This run uses the IHP SG13G2 PDK with a modified .lib file. The gates' delay, capacitance and power values were changed, so the results differ from those of the original IHP SG13G2. The other PDK files (.lef, .gds, wire RC) are unchanged.

[src/rtl/mux_n_stream_if.sv]
// N:1 stream selector bus: N_IN source channels in, one registered stream out.
// Latency: n/a (wiring only).
// Backpressure: carried by in_ready/out_ready.
interface mux_n_stream_if #(
    parameter int N_IN   = 3,
    parameter int DATA_W = 7
);
    localparam int SEL_W = $clog2(N_IN);

    logic [N_IN*DATA_W-1:0] in_data;
    logic [N_IN-1:0]        in_valid;
    logic [N_IN-1:0]        in_ready;
    logic                   mode;
    logic [SEL_W-1:0]       sel;
    logic [DATA_W-1:0]      out_data;
    logic                   out_valid;
    logic                   out_ready;
    logic [SEL_W-1:0]       out_src;
    logic                   sel_err;
    logic [15:0]            beat_cnt;

    modport slave (
        input  in_data, in_valid, mode, sel, out_ready,
        output in_ready, out_data, out_valid, out_src, sel_err, beat_cnt
    );

    modport master (
        output in_data, in_valid, mode, sel, out_ready,
        input  in_ready, out_data, out_valid, out_src, sel_err, beat_cnt
    );
endinterface

[src/rtl/mux_n_stream.sv]
// N:1 valid/ready stream selector, fixed or round-robin; MUX_BEAT_CNT_EN adds a beat counter.
// Latency: 1 cycle, full throughput.
// Backpressure: output register holds while out_valid && !out_ready; no input is granted then.
module mux_n_stream #(
    parameter int N_IN   = 3,
    parameter int DATA_W = 7
) (
    input  logic          clk,
    input  logic          rst_n,
    mux_n_stream_if.slave bus
);
    localparam int SEL_W = $clog2(N_IN);

    logic [SEL_W-1:0]  r_rr_ptr;
    logic [SEL_W-1:0]  r_src;
    logic [DATA_W-1:0] r_data;
    logic              r_valid;
    logic              r_sel_err;

    logic [SEL_W-1:0]  w_gnt;
    logic              w_gnt_vld;
    logic [DATA_W-1:0] w_gnt_dat;
    logic [N_IN-1:0]   w_in_ready;
    logic              w_load;
    logic              w_xfer;
    logic              w_sel_oob;

    assign w_load    = !r_valid || bus.out_ready;
    assign w_sel_oob = (int'(bus.sel) >= N_IN);
    assign w_xfer    = w_gnt_vld && w_load;

    // Round-robin scans downward so the lowest offset from r_rr_ptr is assigned last and wins.
    always_comb begin
        w_gnt_vld = 1'b0;
        w_gnt     = '0;
        if (!bus.mode) begin
            for (int i = 0; i < N_IN; i++) begin
                if (int'(bus.sel) == i && bus.in_valid[i]) begin
                    w_gnt_vld = 1'b1;
                    w_gnt     = SEL_W'(i);
                end
            end
        end else begin
            for (int k = N_IN - 1; k >= 0; k--) begin
                if (bus.in_valid[(int'(r_rr_ptr) + k) % N_IN]) begin
                    w_gnt_vld = 1'b1;
                    w_gnt     = SEL_W'((int'(r_rr_ptr) + k) % N_IN);
                end
            end
        end
    end

    always_comb begin
        w_gnt_dat  = '0;
        w_in_ready = '0;
        for (int i = 0; i < N_IN; i++) begin
            if (int'(w_gnt) == i) begin
                w_gnt_dat     = bus.in_data[i*DATA_W +: DATA_W];
                w_in_ready[i] = w_gnt_vld && w_load && rst_n;
            end
        end
    end

    always_ff @(posedge clk or negedge rst_n) begin
        if (!rst_n) begin
            r_valid   <= 1'b0;
            r_data    <= '0;
            r_src     <= '0;
            r_rr_ptr  <= '0;
            r_sel_err <= 1'b0;
        end else begin
            if (w_load) begin
                r_valid <= w_xfer;
                if (w_xfer) begin
                    r_data <= w_gnt_dat;
                    r_src  <= w_gnt;
                end
            end
            if (w_xfer && bus.mode) begin
                r_rr_ptr <= (int'(w_gnt) == N_IN - 1) ? '0 : SEL_W'(int'(w_gnt) + 1);
            end
            if (!bus.mode && w_sel_oob) begin
                r_sel_err <= 1'b1;
            end
        end
    end

    assign bus.in_ready  = w_in_ready;
    assign bus.out_data  = r_data;
    assign bus.out_valid = r_valid;
    assign bus.out_src   = r_src;
    assign bus.sel_err   = r_sel_err;

`ifdef MUX_BEAT_CNT_EN
    logic [15:0] r_beat_cnt;

    always_ff @(posedge clk or negedge rst_n) begin
        if (!rst_n) begin
            r_beat_cnt <= '0;
        end else if (r_valid && bus.out_ready && r_beat_cnt != 16'hFFFF) begin
            r_beat_cnt <= r_beat_cnt + 16'd1;
        end
    end

    assign bus.beat_cnt = r_beat_cnt;
`else
    assign bus.beat_cnt = 16'h0000;
`endif
endmodule

[src/flat_wrapper.sv]
// flat-port wrapper written by rule: the top's interface ports become plain ports
module mux_n_stream_flat 
#(
    parameter int N_IN   = 3,
    parameter int DATA_W = 7
)
  (clk, rst_n, bus_in_data, bus_in_valid, bus_mode, bus_sel, bus_out_ready, bus_in_ready, bus_out_data, bus_out_valid, bus_out_src, bus_sel_err, bus_beat_cnt);
  mux_n_stream_if #(.N_IN(N_IN), .DATA_W(DATA_W)) bus_i ();
  input  logic clk;
  input  logic rst_n;
  input wire logic [$bits(bus_i.in_data)-1:0] bus_in_data;
  input wire logic [$bits(bus_i.in_valid)-1:0] bus_in_valid;
  input wire logic [$bits(bus_i.mode)-1:0] bus_mode;
  input wire logic [$bits(bus_i.sel)-1:0] bus_sel;
  input wire logic [$bits(bus_i.out_ready)-1:0] bus_out_ready;
  output wire logic [$bits(bus_i.in_ready)-1:0] bus_in_ready;
  output wire logic [$bits(bus_i.out_data)-1:0] bus_out_data;
  output wire logic [$bits(bus_i.out_valid)-1:0] bus_out_valid;
  output wire logic [$bits(bus_i.out_src)-1:0] bus_out_src;
  output wire logic [$bits(bus_i.sel_err)-1:0] bus_sel_err;
  output wire logic [$bits(bus_i.beat_cnt)-1:0] bus_beat_cnt;
  assign bus_i.in_data = bus_in_data;
  assign bus_i.in_valid = bus_in_valid;
  assign bus_i.mode = bus_mode;
  assign bus_i.sel = bus_sel;
  assign bus_i.out_ready = bus_out_ready;
  assign bus_in_ready = bus_i.in_ready;
  assign bus_out_data = bus_i.out_data;
  assign bus_out_valid = bus_i.out_valid;
  assign bus_out_src = bus_i.out_src;
  assign bus_sel_err = bus_i.sel_err;
  assign bus_beat_cnt = bus_i.beat_cnt;
  mux_n_stream #(.N_IN(N_IN), .DATA_W(DATA_W)) u_core (.clk(clk), .rst_n(rst_n), .bus(bus_i));
endmodule
[config.mk]
export PLATFORM = ihp-sg13g2
export DESIGN_NAME = mux_n_stream_flat
export DESIGN_NICKNAME = d
export VERILOG_FILES = /design/src/rtl/mux_n_stream_if.sv /design/src/rtl/mux_n_stream.sv /design/src/flat_wrapper.sv
export SDC_FILE = /design/constraint.sdc
export NUM_CORES = 1
export LEC_CHECK = 0
export BUFFER_PORTS_ARGS = -buffer_cell sg13g2_buf_2
export CAP_MARGIN = 20
export CELL_PAD_IN_SITES_DETAIL_PLACEMENT = 1
export CELL_PAD_IN_SITES_GLOBAL_PLACEMENT = 1
export CORE_MARGIN = 20
export CORE_UTILIZATION = 32
export DETAILED_ROUTE_END_ITERATION = 7
export GPL_ROUTABILITY_DRIVEN = 0
export LIB_FILES = /design/modified/sg13g2_stdcell_typ_1p20V_25C.lib
export PLACE_DENSITY_LB_ADDON = 0.12
export SLEW_MARGIN = 0
export SYNTH_ARGS = -nofsm -noshare
export SYNTH_HDL_FRONTEND = slang
export SYNTH_SLANG_ARGS = --single-unit
[constraint.sdc]
create_clock -name clk -period 1.9 [get_ports clk]
set_clock_uncertainty 0.2 [all_clocks]
set_input_delay 0.19 -clock clk [delete_from_list [all_inputs] [get_ports clk]]
set_output_delay 0.19 -clock clk [all_outputs]
set_load 0.02 [all_outputs]
[ihp-sg13g2_excerpts/config.mk]
# Some lines of ihp-sg13g2/config.mk
# A value set with ?= is a default, which the design's own settings replace.
export DONT_USE_CELLS += \
sg13g2_lgcp_1 \
sg13g2_sighold \
sg13g2_slgcp_1 \
sg13g2_dfrbp_2
export IO_PLACER_V ?= Metal2
export IO_PLACER_H ?= Metal3
export CORE_MARGIN ?= 17.5
export PLACE_DENSITY ?= 0.65
export MIN_ROUTING_LAYER    ?= Metal2
export MAX_ROUTING_LAYER    ?= Metal5
[ihp-sg13g2_excerpts/tech.lef]
# Some lines of ihp-sg13g2/lef/sg13g2_tech.lef
LAYER Metal2
  TYPE ROUTING ;
  DIRECTION VERTICAL ;
  PITCH 0.48 ;
  WIDTH 0.20 ;
END Metal2
LAYER Metal3
  TYPE ROUTING ;
  DIRECTION HORIZONTAL ;
  PITCH 0.42 ;
  WIDTH 0.20 ;
END Metal3
LAYER Metal4
  TYPE ROUTING ;
  DIRECTION VERTICAL ;
  PITCH 0.48 ;
  WIDTH 0.20 ;
END Metal4
LAYER Metal5
  TYPE ROUTING ;
  DIRECTION HORIZONTAL ;
  PITCH 0.42 ;
  WIDTH 0.20 ;
END Metal5
# Some lines of ihp-sg13g2/lef/sg13g2_stdcell.lef
SITE CoreSite
  CLASS CORE ;
  SIZE 0.48 BY 3.78 ;
END CoreSite
[ihp-sg13g2_excerpts/setRC.tcl]
# Some lines of ihp-sg13g2/setRC.tcl
# Resistance in kohm and capacitance in pF, per um of wire. Final timing uses extracted values instead.
set_layer_rc -layer Metal2 -resistance 2.53519E-03 -capacitance 1.69121E-04
set_layer_rc -layer Metal3 -resistance 1.54329E-03 -capacitance 1.82832E-04
set_layer_rc -layer Metal4 -resistance 6.31424E-04 -capacitance 1.66454E-04
set_layer_rc -layer Metal5 -resistance 6.84051E-04 -capacitance 8.57431E-05
set_wire_rc -signal -resistance 2.07259E-03 -capacitance 1.73072E-04
set_wire_rc -clock -resistance 2.48603E-03 -capacitance 1.44812E-04
[ihp-sg13g2_excerpts/modified/cells.lib]
/* modified .lib: these are not the original PDK's values */
/* An excerpt, not the whole library; the values are the modified ones that the flow read. Cells:
   for some kinds of gate, the type with the most total area after synthesis of run 1. Some cells of
   the worst setup path after layout of run 1 are included. Some of that path's arcs have their
   delay table, with only the index points near the path's slews and loads. Of an arc's conditions,
   only those that set its delay on the path are kept. The other tables are samples, cut to their
   first index points. Other cells, attributes and tables are omitted. */
/* /design/modified/sg13g2_stdcell_typ_1p20V_25C.lib (modified) */
library (sg13g2_stdcell_typ_1p20V_25C) {
  delay_model : table_lookup;
  capacitive_load_unit (1,pf);
  leakage_power_unit : "1pW";
  time_unit : "1ns";
  voltage_unit : "1V";
  nom_voltage : 1.2;
  power_lut_template (POWER_7x7ds1) {
    variable_1 : input_transition_time;
    variable_2 : total_output_net_capacitance;
  }
  lu_table_template (TIMING_DELAY_7x7ds1) {
    variable_1 : input_net_transition;
    variable_2 : total_output_net_capacitance;
  }
  power_lut_template (passive_POWER_7x1ds1) {
    variable_1 : input_transition_time;
  }
  cell (sg13g2_a21o_1) {
    area : 12.7008;
    pin (X) {
      direction : "output";
      function : "((A1*A2)+B1)";
      timing () {
        related_pin : "A2";
        timing_sense : positive_unate;
        timing_type : combinational;
        when : "!B1";
        cell_rise (TIMING_DELAY_7x7ds1) {
          index_1 ("0.0966, 0.174, 0.3294");
          index_2 ("0.001, 0.0234, 0.039");
          values ( \
            "0.176867, 0.283383, 0.349236", \
            "0.213256, 0.321415, 0.387378", \
            "0.268155, 0.379269, 0.445222" \
          );
        }
      }
    }
    pin (A1) {
      direction : "input";
      capacitance : 0.00252735;
    }
    pin (A2) {
      direction : "input";
      capacitance : 0.00261083;
    }
    pin (B1) {
      direction : "input";
      capacitance : 0.00244742;
    }
  }
  cell (sg13g2_a221oi_1) {
    area : 14.5152;
    cell_leakage_power : 157.856;
    pin (Y) {
      direction : "output";
      function : "!((A1*A2)+(B1*B2)+C1)";
      timing () {
        related_pin : "B2";
        timing_sense : negative_unate;
        timing_type : combinational;
        when : "(A1 * !A2 * B1 * !C1)";
        cell_fall (TIMING_DELAY_7x7ds1) {
          index_1 ("0.0186, 0.0966");
          index_2 ("0.001, 0.0234");
          values ( \
            "0.07483, 0.216835", \
            "0.12001, 0.27318" \
          );
        }
      }
      internal_power () {
        related_pin : "C1";
        rise_power (POWER_7x7ds1) {
          index_1 ("0.0186, 0.0966, 0.174");
          index_2 ("0.001, 0.0234, 0.039");
          values ( \
            "0.00682933, 0.00740192, 0.00740383", \
            "0.00656676, 0.00696398, 0.00702736", \
            "0.00681341, 0.00697306, 0.00691832" \
          );
        }
      }
    }
    pin (A1) {
      direction : "input";
      capacitance : 0.00275889;
    }
    pin (A2) {
      direction : "input";
      capacitance : 0.0027923;
    }
    pin (B1) {
      direction : "input";
      capacitance : 0.00271981;
    }
    pin (B2) {
      direction : "input";
      capacitance : 0.00280915;
    }
    pin (C1) {
      direction : "input";
      capacitance : 0.00265599;
    }
  }
  cell (sg13g2_a22oi_1) {
    area : 10.8486;
    pin (Y) {
      direction : "output";
      function : "!((A1*A2)+(B1*B2))";
      timing () {
        related_pin : "B1";
        timing_sense : negative_unate;
        timing_type : combinational;
        when : "(A1 * !A2)";
        cell_rise (TIMING_DELAY_7x7ds1) {
          index_1 ("0.0186, 0.0966, 0.174");
          index_2 ("0.001, 0.0234, 0.039");
          values ( \
            "0.0855183, 0.283927, 0.419229", \
            "0.13139, 0.33784, 0.473561", \
            "0.162679, 0.389451, 0.526266" \
          );
        }
      }
    }
    pin (A1) {
      direction : "input";
      capacitance : 0.00288636;
    }
    pin (A2) {
      direction : "input";
      capacitance : 0.00287899;
    }
    pin (B1) {
      direction : "input";
      capacitance : 0.00282522;
    }
    pin (B2) {
      direction : "input";
      capacitance : 0.00280431;
    }
  }
  cell (sg13g2_and3_1) {
    area : 12.7008;
    cell_leakage_power : 108.53;
    pin (X) {
      direction : "output";
      function : "(A*B*C)";
      timing () {
        related_pin : "A";
        timing_sense : positive_unate;
        timing_type : combinational;
        cell_rise (TIMING_DELAY_7x7ds1) {
          index_1 ("0.0186, 0.0966");
          index_2 ("0.001, 0.0234, 0.039");
          values ( \
            "0.111476, 0.20523, 0.259744", \
            "0.150908, 0.245294, 0.300166" \
          );
        }
      }
    }
    pin (A) {
      direction : "input";
      capacitance : 0.00281465;
    }
    pin (B) {
      direction : "input";
      capacitance : 0.002791;
    }
    pin (C) {
      direction : "input";
      capacitance : 0.00279995;
    }
  }
  cell (sg13g2_buf_1) {
    area : 7.2576;
    cell_leakage_power : 102.595;
    pin (X) {
      direction : "output";
      function : "A";
      timing () {
        related_pin : "A";
        timing_sense : positive_unate;
        timing_type : combinational;
        cell_fall (TIMING_DELAY_7x7ds1) {
          index_1 ("0.0966, 0.174");
          index_2 ("0.001, 0.0234, 0.039");
          values ( \
            "0.0752235, 0.12508, 0.155835", \
            "0.0927705, 0.143848, 0.174699" \
          );
        }
      }
      internal_power () {
        related_pin : "A";
        rise_power (POWER_7x7ds1) {
          index_1 ("0.0186, 0.0966");
          index_2 ("0.001, 0.0234");
          values ( \
            "0.0107431, 0.0115139", \
            "0.0102329, 0.0108647" \
          );
        }
      }
    }
    pin (A) {
      direction : "input";
      capacitance : 0.00278397;
    }
  }
  cell (sg13g2_dfrbpq_1) {
    area : 48.9888;
    cell_leakage_power : 398.202;
    pin (Q) {
      direction : "output";
      function : "IQ";
      timing () {
        related_pin : "CLK";
        timing_sense : non_unate;
        timing_type : rising_edge;
        cell_rise (TIMING_DELAY_7x7ds1) {
          index_1 ("0.0186, 0.0966");
          index_2 ("0.001, 0.0234");
          values ( \
            "0.164128, 0.232634", \
            "0.203577, 0.272687" \
          );
        }
      }
    }
    pin (CLK) {
      direction : "input";
      capacitance : 0.00301895;
      internal_power () {
        rise_power (passive_POWER_7x1ds1) {
          index_1 ("0.0186, 0.0966, 0.174");
          values ( \
            "0.0134771, 0.0130058, 0.013038" \
          );
        }
      }
    }
    pin (D) {
      direction : "input";
      capacitance : 0.00154739;
    }
    pin (RESET_B) {
      direction : "input";
      capacitance : 0.00554446;
    }
    ff (IQ,IQN) {
      clear : "RESET_B'";
      clocked_on : "CLK";
      next_state : "D";
    }
  }
  cell (sg13g2_inv_1) {
    area : 5.4432;
    cell_leakage_power : 92.6147;
    pin (Y) {
      direction : "output";
      function : "!(A)";
      timing () {
        related_pin : "A";
        timing_sense : negative_unate;
        timing_type : combinational;
        cell_rise (TIMING_DELAY_7x7ds1) {
          index_1 ("0.0186, 0.0966");
          index_2 ("0.001, 0.0234");
          values ( \
            "0.0248833, 0.102725", \
            "0.0481984, 0.154129" \
          );
        }
      }
    }
    pin (A) {
      direction : "input";
      capacitance : 0.00301082;
    }
  }
  cell (sg13g2_mux2_2) {
    area : 19.9584;
    cell_leakage_power : 281.456;
    pin (X) {
      direction : "output";
      function : "(!S*A0)+(S*A1)";
      timing () {
        related_pin : "A0";
        timing_sense : positive_unate;
        timing_type : combinational;
        cell_rise (TIMING_DELAY_7x7ds1) {
          index_1 ("0.0186, 0.0966, 0.174");
          index_2 ("0.001, 0.0468");
          values ( \
            "0.0936119, 0.174472", \
            "0.132797, 0.214122", \
            "0.161263, 0.244297" \
          );
        }
      }
    }
    pin (A0) {
      direction : "input";
      capacitance : 0.00235627;
    }
    pin (A1) {
      direction : "input";
      capacitance : 0.00244398;
    }
    pin (S) {
      direction : "input";
      capacitance : 0.00428585;
    }
  }
  cell (sg13g2_nand4_1) {
    area : 10.8864;
    cell_leakage_power : 111.718;
    pin (Y) {
      direction : "output";
      function : "!(A*B*C*D)";
      timing () {
        related_pin : "D";
        timing_sense : negative_unate;
        timing_type : combinational;
        cell_fall (TIMING_DELAY_7x7ds1) {
          index_1 ("0.174, 0.3294, 0.6408, 1.263");
          index_2 ("0.001, 0.0234");
          values ( \
            "0.163185, 0.404332", \
            "0.196712, 0.456679", \
            "0.242048, 0.544866", \
            "0.295053, 0.68569" \
          );
        }
      }
    }
    pin (A) {
      direction : "input";
      capacitance : 0.00246909;
    }
    pin (B) {
      direction : "input";
      capacitance : 0.00258889;
    }
    pin (C) {
      direction : "input";
      capacitance : 0.002605;
    }
    pin (D) {
      direction : "input";
      capacitance : 0.00257943;
    }
  }
  cell (sg13g2_nor2b_1) {
    area : 9.072;
    cell_leakage_power : 118.535;
    pin (Y) {
      direction : "output";
      function : "!(A+!B_N)";
      timing () {
        related_pin : "A";
        timing_sense : negative_unate;
        timing_type : combinational;
        cell_rise (TIMING_DELAY_7x7ds1) {
          index_1 ("0.0186, 0.0966, 0.174");
          index_2 ("0.001, 0.0234");
          values ( \
            "0.0279044, 0.13279", \
            "0.0460207, 0.160654", \
            "0.0557869, 0.187074" \
          );
        }
      }
    }
    pin (A) {
      direction : "input";
      capacitance : 0.00280654;
    }
    pin (B_N) {
      direction : "input";
      capacitance : 0.00217529;
    }
  }
  cell (sg13g2_o21ai_1) {
    area : 9.072;
    cell_leakage_power : 122.841;
    pin (Y) {
      direction : "output";
      function : "!((A1+A2)*B1)";
      timing () {
        related_pin : "A2";
        timing_sense : negative_unate;
        timing_type : combinational;
        cell_rise (TIMING_DELAY_7x7ds1) {
          index_1 ("0.0186, 0.0966");
          index_2 ("0.001, 0.0234, 0.039");
          values ( \
            "0.0526354, 0.194728, 0.291362", \
            "0.0791077, 0.226793, 0.323744" \
          );
        }
      }
    }
    pin (A1) {
      direction : "input";
      capacitance : 0.00357384;
    }
    pin (A2) {
      direction : "input";
      capacitance : 0.00354104;
    }
    pin (B1) {
      direction : "input";
      capacitance : 0.00340221;
    }
  }
  cell (sg13g2_tielo) {
    area : 7.2576;
    cell_leakage_power : 57.848;
    pin (L_LO) {
      direction : "output";
      function : "0";
    }
  }
}
Results with the modified .lib:
---- Word-level counts from Yosys, hierarchy flattened ----
Index checks and enable logic that the tools add are counted.
cells by class
  equal/unequal tests ..................... 4
  multiplexer cells ....................... 29
  $add $sub $neg .......................... 3
  div/mod/pow operators ................... 3
  reductions and logical operators ........ 13
  magnitude comparators ................... 4
operators by type and width
  kind                                                       number
  < comparator 32 x 4 -> 1 bit (second input constant)       3
  modulo 32 x 3 -> 32 bit (second input constant)            2
  modulo 3 x 3 -> 32 bit (second input constant)             1
  two-way mux 7 bit                                          3
  two-way mux 1 bit                                          17
  two-way mux 2 bit                                          6
  == test 2 bit (second input constant)                      4
  logical AND 1 bit                                          7
  binary-select mux 1 bit (select 2 bit)                     3
  zero test 2 bit                                            2
  adder 2 x 1 -> 3 bit (second input constant)               1
  adder 2 x 2 -> 3 bit (second input constant)               1
  adder 2 x 1 -> 2 bit (second input constant)               1
  greater-or-equal comparator 2 bit (second input constant)  1
  zero test 1 bit                                            2
  AND reduction 2 bit                                        1
  logical OR 1 bit                                           1
word-level totals
  output and inout port bits .............. 30
  bits in registers ....................... 13
  word-level logic and storage cells ...... 61

---- Depth between registers and ports, before layout ----
Gate-level depths: netlist of run 1.
  word-level depth ........................ 13
  mapped depth ............................ 7

---- Worst setup path before layout of run 1 ----
OpenSTA, ideal clock, no wires.
  kind .................................... register to output
  from .................................... register u_core.r_rr_ptr[1]
  to ...................................... output port bus_in_ready[1]
  arrival ................................. 1.083 ns
  buffers on the path ..................... 1
  stages on the path, launching flop included .. 6
  setup slack ............................. 0.427 ns
  data required time ...................... 1.510 ns
  path through ............................ dfrbpq_1 > a21o_1 > a221oi_1 > mux2_2 > buf_8 > and3_1
between the ends
  cells in the longest elaborated chain, start to end .. 12
  elaborated cells between the ends (all ways) .. 26
  classes of those cells .................. add/sub: 2; div: 3; eq/ne: 1; mux: 18; reduce/logical: 2
ends and longest elaborated chain
  element                                                RTL line                                text
  start, declared                                        mux_n_stream.sv:14                      logic [SEL_W-1:0] r_rr_ptr;
  start signal, assigned                                 mux_n_stream.sv:80                      r_rr_ptr <= (int'(w_gnt) == N_IN - 1) ? '0 : SEL_W'(int'(w_gnt) + 1);
  adder 2 x 2 -> 3 bit                                   mux_n_stream.sv:45, mux_n_stream.sv:47
  modulo 32 x 3 -> 32 bit                                mux_n_stream.sv:45, mux_n_stream.sv:47
  binary-select mux 1 bit (select 2 bit)                 mux_n_stream.sv:45                      if (bus.in_valid[(int'(r_rr_ptr) + k) % N_IN]) begin
  two-way mux 1 bit (implied by the code) (2 in series)  mux_n_stream.sv:45
  two-way mux 1 bit (3 in series)                        mux_n_stream.sv:45
  two-way mux 1 bit                                      mux_n_stream.sv:36                      if (!bus.mode) begin
  logical AND 1 bit (2 in series)                        mux_n_stream.sv:59                      w_in_ready[i] = w_gnt_vld && w_load && rst_n;
  two-way mux 1 bit (*)                                  mux_n_stream.sv:57                      if (int'(w_gnt) == i) begin
  end, declared                                          flat_wrapper.sv:16                      output wire logic [$bits(bus_i.in_ready)-1:0] bus_in_ready;
Mark *: on every way between the ends. The rest lies on a longest branch, timed or not. The select of a mux whose other input is x is not followed.

---- Worst setup path after layout of run 1 ----
  from .................................... register u_core.r_rr_ptr[1]
  to ...................................... register u_core.r_data[6], in the netlist u_core.bus.out_data[6]
between the ends
  cells in the longest elaborated chain, start to end .. 13
  elaborated cells between the ends (all ways) .. 30
  classes of those cells .................. add/sub: 2; div: 3; eq/ne: 2; mux: 20; reduce/logical: 3
ends and longest elaborated chain
  element                                                RTL line                                text
  adder 2 x 2 -> 3 bit                                   mux_n_stream.sv:45, mux_n_stream.sv:47
  modulo 32 x 3 -> 32 bit                                mux_n_stream.sv:45, mux_n_stream.sv:47
  binary-select mux 1 bit (select 2 bit)                 mux_n_stream.sv:45
  two-way mux 1 bit (implied by the code) (2 in series)  mux_n_stream.sv:45
  two-way mux 2 bit (3 in series)                        mux_n_stream.sv:45
  two-way mux 2 bit                                      mux_n_stream.sv:36
  zero test 2 bit                                        mux_n_stream.sv:57
  two-way mux 7 bit (3 in series)                        mux_n_stream.sv:57
  end signal, assigned                                   mux_n_stream.sv:75                      r_data <= w_gnt_dat;
  end, declared                                          mux_n_stream.sv:16                      logic [DATA_W-1:0] r_data;
Several ways; a longest one is shown, not always the timed one. The select of a mux whose other input is x is not followed.
A chain may end at the register's enable or synchronous reset.

---- Cells and area after synthesis of run 1, for the excerpt's cell types ----
cells by type
  cell              number  total area (um^2)
  dfrbpq_1          13      636.9
  buf_1             18      130.6
  a221oi_1          8       116.1
  a22oi_1           9       97.6
  nand4_1           7       76.2
  inv_1             13      70.8
  a21o_1            4       50.8
  mux2_2            2       39.9
  nor2b_1           4       36.3
  o21ai_1           4       36.3
  and3_1            2       25.4
  tielo             1       7.3
  other types (14)  22      225.0
  total             107     1549.2

---- Worst setup path after layout of run 1, arc by arc ----
With extracted wires. A load is pins plus wire; the timer also models wire resistance, so a delay can differ from the table's value at that load.
launch
  kind .................................... register to register
  launch clock arrival .................... 0.1523 ns
arcs
  cell      timing arc  edges         input wire delay (ns)  slew at the input (ns)  fanout  load capacitance (pF)  arc delay (ns)
  dfrbpq_1  CLK -> Q    rise -> rise  0.0000                 0.0662                  5       0.0211                 0.2498
  a21o_1    A2 -> X     rise -> rise  0.0004                 0.0977                  1       0.0038                 0.1908
  a221oi_1  B2 -> Y     rise -> fall  0.0000                 0.0477                  2       0.0088                 0.1427
  buf_1     A -> X      fall -> fall  0.0001                 0.1500                  2       0.0084                 0.1040
  o21ai_1   A2 -> Y     fall -> rise  0.0001                 0.0338                  8       0.0377                 0.2891
  nand4_1   D -> Y      rise -> fall  0.0004                 0.3526                  1       0.0037                 0.2323
  a22oi_1   B1 -> Y     fall -> rise  0.0000                 0.1289                  1       0.0046                 0.1792
end of the path
  arrival ................................. 1.5413 ns
  data required time ...................... 1.7008 ns
  setup slack ............................. 0.1595 ns

Results with the modified .lib:
==> results of run 1 <==
## timing repair
item,4_1_cts,5_1_grt
hold endpoints to repair,0,0
setup buffers,0,1
setup endpoints to repair,0,5
## registers in the layout (all words and copies together), names as in the netlist
name                  cells
u_core.bus.sel_err        1
u_core.r_rr_ptr           2
u_core.bus.out_data       7
u_core.bus.out_valid      1
u_core.bus.out_src        2
## report_power, final
part	switching, mW	internal [mW]
Clock	0.0645	0.0790
Combinational	0.128	0.158
Sequential	0.0225	0.529
Total	0.215	0.765
## cell families (layout without fill, tap and decap cells)
kind of cell,after synthesis,count (layout)
flops,13,13
buf+inv,35,70
compound gates,26,26
other cells,1,16
mux,3,3
simple gates,29,29
## path summary, 6_finish.rpt
| kind | startpoint | end | slack, ns | cells after the start |
|---|---|---|---|---|
| setup / recovery | u_core.r_rr_ptr[1]$_DFFE_PN0P_ | u_core.bus.out_data[6]$_DFFE_PN0P_ | 0.16 | 6 |
| hold / removal | rst_n | u_core.bus.out_data[3]$_DFFE_PN0P_ | 0.01 | 1 |
| setup reg to reg | u_core.r_rr_ptr[1]$_DFFE_PN0P_ | u_core.bus.out_data[6]$_DFFE_PN0P_ | 0.16 | 6 |
| hold reg to reg | u_core.bus.sel_err$_DFFE_PN0P_ | u_core.bus.sel_err$_DFFE_PN0P_ | 0.13 | 1 |
| max in group asynchronous | rst_n | u_core.r_rr_ptr[0]$_DFFE_PN0P_ | 1.19 | 2 |
| min in group clk | bus_in_data[2] | u_core.bus.out_data[2]$_DFFE_PN0P_ | 0.02 | 3 |
## through the flow
| step | hold WS [ns] | std cells | util [%] | area (µm²) | total power [mW] |
|---|---|---|---|---|---|
| 4_1_cts | 0.0106 | 156 | 44.2 | 1960 | 0.985 |
| 3_5_place_dp | 0.112 | 152 | 43.4 | 1930 | 0.845 |
| 5_1_grt | 0.00394 | 157 | 44.4 | 1970 | 1.02 |
| 6_report | 0.0149 | 157 | 44.4 | 1970 | 0.980 |
| 2_1_floorplan | 0.0919 | 122 | - | 1660 | 0.731 |
| 3_3_place_gp | 0.105 | 152 | 43.4 | 1930 | 0.840 |
## layer usage
metal | vias to the layer above | global-route usage, % | part of all wire (%)
Metal5 | - | 0 | 0
Metal4 | 0 | 0 | 0
Metal3 | 0 | 9.02 | 49
Metal2 | 403 | 11.8 | 51
Metal1 | 457 | - | -
## cells in the mapped netlist, drive strengths merged
master  number  area share [%]
nor4         1            0.70
o21ai        4             2.3
buf         22              12
tielo        1            0.47
a221oi       8             7.5
a22oi        9             6.3
nand2        5             2.6
a21oi        1            0.59
nand3        1            0.59
nand2b       4             2.3
nor3         1            0.59
nand4        7             4.9
mux2         3             3.7
and3         2             1.6
nor2         2            0.94
inv         13             4.6
a21o         4             3.3
and2         1            0.59
nor2b        4             2.3
dfrbpq      13              41
nand3b       1            0.82
## critical path, cell delays in order (launching register included)
cell and delay [ns]:
dfrbpq_1 0.25, a21o_1 0.19, a221oi_1 0.14, buf_1 0.10, o21ai_1 0.29, nand4_1 0.23
a22oi_1 0.18
## area by class of cell
| cell class | instances | share of cell area [%] |
|---|---|---|
| multi-input cells | 58 | 32.9 |
| tie cells | 16 | 5.89 |
| repair buffers | 53 | 23.5 |
| inverters | 13 | 3.59 |
| clock buffers | 4 | 1.84 |
| flip-flops and latches | 13 | 32.3 |
==> out/results.ini, run 1 <==
[status]
status = finished, final reports clean

[power_and_ir_drop]
leakage_nw = 143
ir_drop_v = 0.00256
power-per-cell-area_nw_per_um2 = 498

[timing]
finalSetupViolCount = 0
fin_crit_ns = 1.74
slew_viol_final = 0
slew_headroom_pct = 85.9
final_hold_viol_count = 0
totalNegativeSetupSlack_ns = 0
rsz0062_at_grt = no
layout_setup_ws_ns = 0.160
fmax_mhz = 575
worst_pin_slew_ns = 0.353
fanout_violations = 0
min_period_over_period_pct = 91.6

[synthesis]
synth-simple-area-share_pct = 18.0
yosys.area_share.xor_xnor_pct = 0
synth_comb_area_leader = compound AO/OA/AOI/OAI gates
syn_area_um2 = 1550
ys_seq_elements = 13
syn_avg_cell_area_um2 = 14.5
synth_mux_area_share_pct = 3.75
synth_cell_types = 26
synth_compound_area_share_pct = 20.0
synth-seq-area-share_pct = 41.1
yosys_warnings = 1
synthesis.instances = 107

[finish]
fill_cells = 351
multi_input_area_um2 = 648
layout-drive-gt1-share_pct = 31.8
ff_latch_area_um2 = 637
finish.net_count = 188
area_delta_synth_final_pct = 27.2
antennaDiodeCount = 0
final_cell_mix = 47 x buf_2, 16 x tielo, 13 x inv_1, 13 x dfrbpq_1, 10 x buf_1
final_common_cell = buf_2

[clocking]
numClockSinks = 13
htreeDepth = 1
clk_pin_slew_worst_paths_ns = 0.08
clk_path_buf_depth = 2
ctsHoldBuffers = 0
cts-buffers-inserted = 3
clk_latency_ns = 0.16
ctsResizeCount = 0
cts_tree = done
clock-root-buffer = buf_2

[placed_design]
dp_hpwl_mm = 3.74
pre_cts_ws_ns = 0.160
port_buffers = 43

[routing]
drt_iter0_markers = 50
via_per_inst = 5.48
route.layer.metal2.wl_mm = 2.28
ant_nets = 0
post_drt_wl_per_cell_um = 28.4
post-route-drc-count = 0
num_vias = 860
wl_metal3_mm = 2.17
routed_wl_mm = 4.46
drt_pre_antenna_iters = 4
wl_metal4_um = 0

[global_routing]
grt_util_all_layers_pct = 5.13
grt_overflow = 0
grt_start_max_net_pins = 9
grt_antenna_before_repair = 0
grt_pass1_wl_mm = 6.60
grt_pass1_vias = 977

[worst_setup_path]
path_max_fanout = 8
critPathLaunchType = flop
end_kind = flop
cp.arrival_ns = 1.54
required_ns = 1.70
criticalPathCategory = flop to flop

[min_path]
hold_path_class = input pin to async pin

[flow_run]
maxCapViolCount = 0

[floorplan]
die_area_um2 = 12000
ios = 60
die_h_um = 110
n_tap_cell = 0
core-area_um2 = 4440
initial_core_util_pct = 34.9
std_cell_rows = 17
die_x_um = 110

Power figures use the tool's default switching activity.
==> inputs of run 2 (changes only) <==
--- a/config.mk
+++ b/config.mk
@@ -15,6 +15,7 @@
 export GPL_ROUTABILITY_DRIVEN = 0
 export LIB_FILES = /design/modified/sg13g2_stdcell_typ_1p20V_25C.lib
 export PLACE_DENSITY_LB_ADDON = 0.12
+export REMOVE_ABC_BUFFERS = 1
 export SLEW_MARGIN = 0
 export SYNTH_ARGS = -nofsm -noshare
 export SYNTH_HDL_FRONTEND = slang
Results with the modified .lib:
==> run 2 against run 1 <==
Highest routed layer is now Metal4. First-iteration DRC count down 32%. Largest power group unchanged. Sequential share of layout area down 0.29 points. Sequential power about the same.
==> out/results.ini, run 2 (synthesized netlist as in run 1, its figures left out) <==
[clocking]
numClockSinks = 13  ; unchanged
clk_path_buf_depth = 2  ; unchanged
htreeDepth = 1  ; unchanged
clk_latency_ns = 0.16  ; about the same
clock-root-buffer = buf_2
clk_pin_slew_worst_paths_ns = 0.08  ; about the same
ctsHoldBuffers = 0  ; unchanged
cts_tree = done
cts-buffers-inserted = 3  ; unchanged

[worst_setup_path]
r2r-end = u_core.bus.out_data[1]$_DFFE_PN0P_
r2r_slack_ns = 0.19  ; +0.03 ns
criticalPathCategory = flop to primary output
required_ns = 1.51  ; -0.19 ns
reg2reg_from = u_core.r_rr_ptr[1]$_DFFE_PN0P_
cp.arrival_ns = 1.39  ; -0.15 ns
path_max_fanout = 5  ; -3
critPathLaunchType = flop
end_kind = primary output
critical_path.startpoint = u_core.r_rr_ptr[1]$_DFFE_PN0P_
rr_worst_depth = 6  ; unchanged

[timing]
slew_viol_final = 0  ; unchanged
layout_setup_ws_ns = 0.119  ; -0.0407 ns
worst_pin_slew_ns = 0.325  ; -0.0274 ns
fmax_mhz = 561  ; -2.3%
whs_ns = 0.0303  ; +0.0154 ns
finalSetupViolCount = 0  ; unchanged
final_hold_viol_count = 0  ; unchanged
fin_crit_ns = 1.78  ; +0.0407 ns
slew_headroom_pct = 87.0  ; +1.1 points
min_period_over_period_pct = 93.7  ; +2.1 points
fanout_violations = 0  ; unchanged

[power_and_ir_drop]
ir_drop_v = 0.00424  ; +66%
leakage_nw = 143  ; +0.25%
power_mw = 0.985  ; +0.52%
power-per-cell-area_nw_per_um2 = 494  ; -0.67%

[global_routing]
use_metal3_pct = 8.75  ; -0.27 points
grt_util_all_layers_pct = 5.22  ; +0.094 points
grt_start_max_net_pins = 9  ; unchanged
grt-busiest-layer = Metal2
grt_overflow = 0  ; unchanged
grtUsagemetal4_pct = 0  ; unchanged
grt_use_metal2_pct = 12.6  ; +0.79 points
grt_pass1_wl_mm = 6.80  ; +3.0%
grt_pass1_vias = 996  ; +1.9%
grt_antenna_before_repair = 0  ; unchanged

[placed_design]
dpl.cell_count = 153  ; +0.66%
pre_cts_ws_ns = 0.157  ; -0.00324 ns
port_buffers = 43  ; unchanged
dp_hpwl_mm = 3.72  ; -0.36%

[flow_run]
maxCapViolCount = 0  ; unchanged

[finish]
layout-drive-gt1-share_pct = 31.9  ; about the same
largest_reg_flops = 7  ; unchanged
final_cell_mix = 47 x buf_2, 16 x tielo, 13 x inv_1, 13 x buf_1, 12 x dfrbpq_1
antennaDiodeCount = 0  ; unchanged
fin_cells = 160  ; +1.9%
area_delta_synth_final_pct = 28.7
fill_cells = 349  ; -0.57%
finish.net_count = 191  ; +1.6%
final_common_cell = buf_2

[floorplan]
initial_core_util_pct = 34.9  ; unchanged
n_tap_cell = 0  ; unchanged
ios = 60  ; unchanged
die_x_um = 110  ; unchanged
die_h_um = 110  ; unchanged
std_cell_rows = 17  ; unchanged
die_area_um2 = 12000  ; unchanged
core-area_um2 = 4440  ; unchanged

[routing]
wl_metal3_mm = 2.08  ; -4.3%
routed_wl_mm = 4.41  ; -1.1%
post-route-drc-count = 0  ; unchanged
drt_iter0_markers = 34  ; -32%
ant_nets = 0  ; unchanged
route.layer.metal2.wl_mm = 2.32  ; +1.4%
via_per_inst = 5.43  ; -0.85%
wl_metal4_um = 11  ; +11 µm
num_vias = 869  ; +1.0%
post_drt_wl_per_cell_um = 27.5  ; -3.0%
drt_pre_antenna_iters = 4  ; unchanged

[status]
status = finished, final reports clean

[min_path]
hold_path_class = input pin to async pin

run 2: per-layer routing:
layer   vias to the layer above  share of wire (%)
Metal1                      462                  -
Metal2                      404                 53
Metal5                        -                  0
Metal3                        3                 47
Metal4                        0               0.25
run 2: cell type report:
cell class                 count  area [µm²]  share of cell area, %
timing repair buffer          56         484                   24.3
clock buffer                   4        36.3                   1.82
tie                           16         116                   5.82
inverter                      13        70.8                   3.55
multi-input combinational     58         648                   32.5
sequential                    13         639                   32.0
run 2: through the flow:
stage	util (%)	instance area [µm²]	setup TNS (ns)
after global routing	44.9	1990	-0.00845
after CTS	44.4	1970	0
after floorplan	-	1470	0
after global placement	43.5	1930	0
after detailed placement	43.5	1930	0
final	44.9	1990	0
run 2: timing repair:
action,in CTS,in global routing
resized for setup,0,1
setup endpoints to repair,0,2
setup buffers,0,3
run 2: how the worst max path moves through the flow:
stage	end	slack [ns]	cells after the start
2_1_floorplan	u_core.bus.out_data[0]$_DFFE_PN0P_	0.32	5
3_3_place_gp	u_core.bus.out_data[1]$_DFFE_PN0P_	0.21	7
3_5_place_dp	u_core.bus.out_data[4]$_DFFE_PN0P_	0.16	7
4_1_cts	bus_in_ready[1]	0.09	5
5_1_grt	bus_in_ready[0]	-0.008	6
6_report	bus_in_ready[1]	0.12	5
run 2: where the power goes:
part,internal [mW],switching [mW]
Clock,0.0790,0.0650
Sequential,0.530,0.0218
Combinational,0.161,0.128
Total,0.770,0.215
run 2: critical path, stage by stage (launching register included):
cell and delay, ns:
dfrbpq_2 0.23, a21o_1 0.18, a221oi_1 0.33, mux2_2 0.24
and3_1 0.17, buf_2 0.10
==> inputs of run 3 (changes only) <==
--- a/config.mk
+++ b/config.mk
@@ -6,7 +6,7 @@
 export NUM_CORES = 1
 export LEC_CHECK = 0
 export BUFFER_PORTS_ARGS = -buffer_cell sg13g2_buf_2
-export CAP_MARGIN = 20
+export CAP_MARGIN = 5
 export CELL_PAD_IN_SITES_DETAIL_PLACEMENT = 1
 export CELL_PAD_IN_SITES_GLOBAL_PLACEMENT = 1
 export CORE_MARGIN = 20
==> constraint.sdc (replaced) <==
create_clock -name clk -period 2 [get_ports clk]
set_clock_uncertainty 0.2 [all_clocks]
set_input_delay 0.2 -clock clk [delete_from_list [all_inputs] [get_ports clk]]
set_output_delay 0.2 -clock clk [all_outputs]
set_load 0.02 [all_outputs]
Results with the modified .lib:
==> run 3 against run 2 <==
Combinational power is 7% lower. Non-clock buffer count is 3 lower. Sequential share of layout area is 0.29 points higher. Via count is 1.3% higher. First-iteration DRC count is 29% higher. Worst setup slack better by 0.079 ns. Flip-flop and latch count stayed put. Power is 5.1% lower. Worst hold slack better by 0.0021 ns. Global-route usage is 0.060 points higher. Final cell count is 1.9% lower. Sequential power is 5.3% lower. Largest power group unchanged. Highest routed layer is now Metal3.
==> out/results.ini, run 3 (synthesized netlist as in run 1, its figures left out) <==
[finish]
area_delta_synth_final_pct = 27.2
final_common_cell = buf_2
antennaDiodeCount = 0  ; unchanged
largest_reg_flops = 7  ; unchanged
finish.net_count = 188  ; -1.6%
final_cell_mix = 47 x buf_2, 16 x tielo, 13 x inv_1, 13 x dfrbpq_1, 10 x buf_1
fill_cells = 341  ; -2.3%
layout-drive-gt1-share_pct = 31.8  ; about the same
fin_cells = 157  ; -1.9%

[timing]
final_hold_viol_count = 0  ; unchanged
fmax_mhz = 555
fanout_violations = 0  ; unchanged
totalNegativeSetupSlack_ns = 0  ; unchanged
min_period_over_period_pct = 90.1
worst_pin_slew_ns = 0.357  ; +0.0315 ns
slew_headroom_pct = 85.8  ; -1.3 points
rsz0062_at_grt = no
slew_viol_final = 0  ; unchanged
fin_crit_ns = 1.80
finalSetupViolCount = 0  ; unchanged

[clocking]
numClockSinks = 13  ; unchanged
htreeDepth = 1  ; unchanged
cts_tree = done
cts-buffers-inserted = 3  ; unchanged
ctsResizeCount = 0  ; unchanged
clk_path_buf_depth = 2  ; unchanged
clk_latency_ns = 0.16  ; about the same
clock-root-buffer = buf_2
clk_pin_slew_worst_paths_ns = 0.08  ; about the same

[routing]
via_per_inst = 5.61  ; +3.2%
routed_wl_mm = 4.57  ; +3.6%
wl_metal3_mm = 2.14  ; +2.9%
drt_iter0_markers = 44  ; +29%
ant_nets = 0  ; unchanged
wl_metal4_um = 0  ; -100%
num_vias = 880  ; +1.3%
post_drt_wl_per_cell_um = 29.1  ; +5.6%
post-route-drc-count = 0  ; unchanged
route.layer.metal2.wl_mm = 2.43  ; +4.8%
drt_pre_antenna_iters = 3  ; -1

[placed_design]
dp_hpwl_mm = 3.84  ; +3.3%
dpl.cell_count = 152  ; -0.65%
port_buffers = 43  ; unchanged

[floorplan]
ios = 60  ; unchanged
die_x_um = 110  ; unchanged
die_area_um2 = 12000  ; unchanged
core-area_um2 = 4440  ; unchanged
die_h_um = 110  ; unchanged
std_cell_rows = 17  ; unchanged
initial_core_util_pct = 34.9  ; unchanged
n_tap_cell = 0  ; unchanged

[power_and_ir_drop]
power-per-cell-area_nw_per_um2 = 474  ; -4.0%
power_mw = 0.935  ; -5.1%
power_frac_comb_pct = 29.0  ; -0.4 points
p_switching_mw = 0.208  ; -3.3%
leakage_nw = 145  ; +1.1%
pwr-share-clk_pct = 15.1  ; +0.5 points
seq_power_share_pct = 55.9  ; about the same
p_int_mw = 0.727  ; -5.7%
sw_frac_of_total_pct = 22.2  ; +0.43 points
ir_drop_v = 0.00333  ; -22%

[worst_setup_path]
critPathLaunchType = flop
path_max_fanout = 8  ; +3
end_kind = primary output
required_ns = 1.60  ; +0.09 ns
criticalPathCategory = flop to primary output
cp.arrival_ns = 1.40  ; about the same

[global_routing]
grt_pass1_wl_mm = 6.97  ; +2.5%
grt_overflow = 0  ; unchanged
grt_antenna_before_repair = 0  ; unchanged
grt_util_all_layers_pct = 5.28  ; +0.060 points
grt_start_max_net_pins = 9  ; unchanged
grt_pass1_vias = 1004  ; +0.80%

[flow_run]
maxCapViolCount = 0  ; unchanged

[status]
status = finished, final reports clean

[min_path]
hold_path_class = input pin to async pin

run 3: metal layers:
metal | part of all wire [%] | track usage, % | up-vias
Metal4 | 0 | 0 | 0
Metal1 | - | - | 457
Metal3 | 47 | 8.57 | 0
Metal5 | 0 | 0 | -
Metal2 | 53 | 13.1 | 423
run 3: worst paths after layout:
check	startpoint	to	slack (ns)	cells past startpoint
worst min register to register	u_core.bus.out_src[0]$_DFFE_PN0P_	u_core.bus.out_src[0]$_DFFE_PN0P_	0.13	2
max in group asynchronous	rst_n	u_core.r_rr_ptr[0]$_DFFE_PN0P_	1.13	3
min in group clk	bus_in_data[0]	u_core.bus.out_data[0]$_DFFE_PN0P_	0.04	3
worst max register to register	u_core.r_rr_ptr[1]$_DFFE_PN0P_	u_core.bus.out_data[4]$_DFFE_PN0P_	0.24	6
worst max-delay path	u_core.r_rr_ptr[1]$_DFFE_PN0P_	bus_in_ready[0]	0.20	6
worst min-delay path	rst_n	u_core.bus.out_src[1]$_DFFE_PN0P_	0.03	1
run 3: final cells by class:
type / instances / area [µm²] / area share [%]
tie cells: 16 / 116 / 5.89
multi-input cells: 58 / 648 / 32.9
flip-flops and latches: 13 / 637 / 32.3
clock buffers: 4 / 36.3 / 1.84
repair buffers: 53 / 463 / 23.5
inverters: 13 / 70.8 / 3.59
run 3: worst max-delay path, cell delays in order, from the launching register on:
cell	delay, ns
dfrbpq_1	0.24
a21o_1	0.20
a221oi_1	0.30
mux2_2	0.19
buf_1	0.15
nor4_1	0.06
buf_2	0.09
run 3: what timing repair did:
item	CTS	global route
hold buffers	0	0
endpoints found under the setup margin	0	2
setup buffers	0	1
run 3: power groups by stage:
stage / Clock, mW / Sequential, mW / Combinational [mW]
final: 0.141 / 0.523 / 0.271
after global routing: 0.156 / 0.527 / 0.292
after CTS: 0.147 / 0.523 / 0.271
after detailed placement: 0 / 0.532 / 0.270
after global placement: 0 / 0.530 / 0.267
after floorplan: 0 / 0.554 / 0.113
run 3: through the flow:
stage                     cell area [µm²]  utilization [%]  worst slack, ns  hold slack, ns
after CTS                            1960             44.2            0.168          0.0221
after global placement               1930             43.4            0.290           0.103
final                                1970             44.4            0.198          0.0323
after floorplan                      1470                -            0.411           0.102
after detailed placement             1930             43.4            0.239           0.112
after global routing                 1970             44.4         0.000849          0.0161
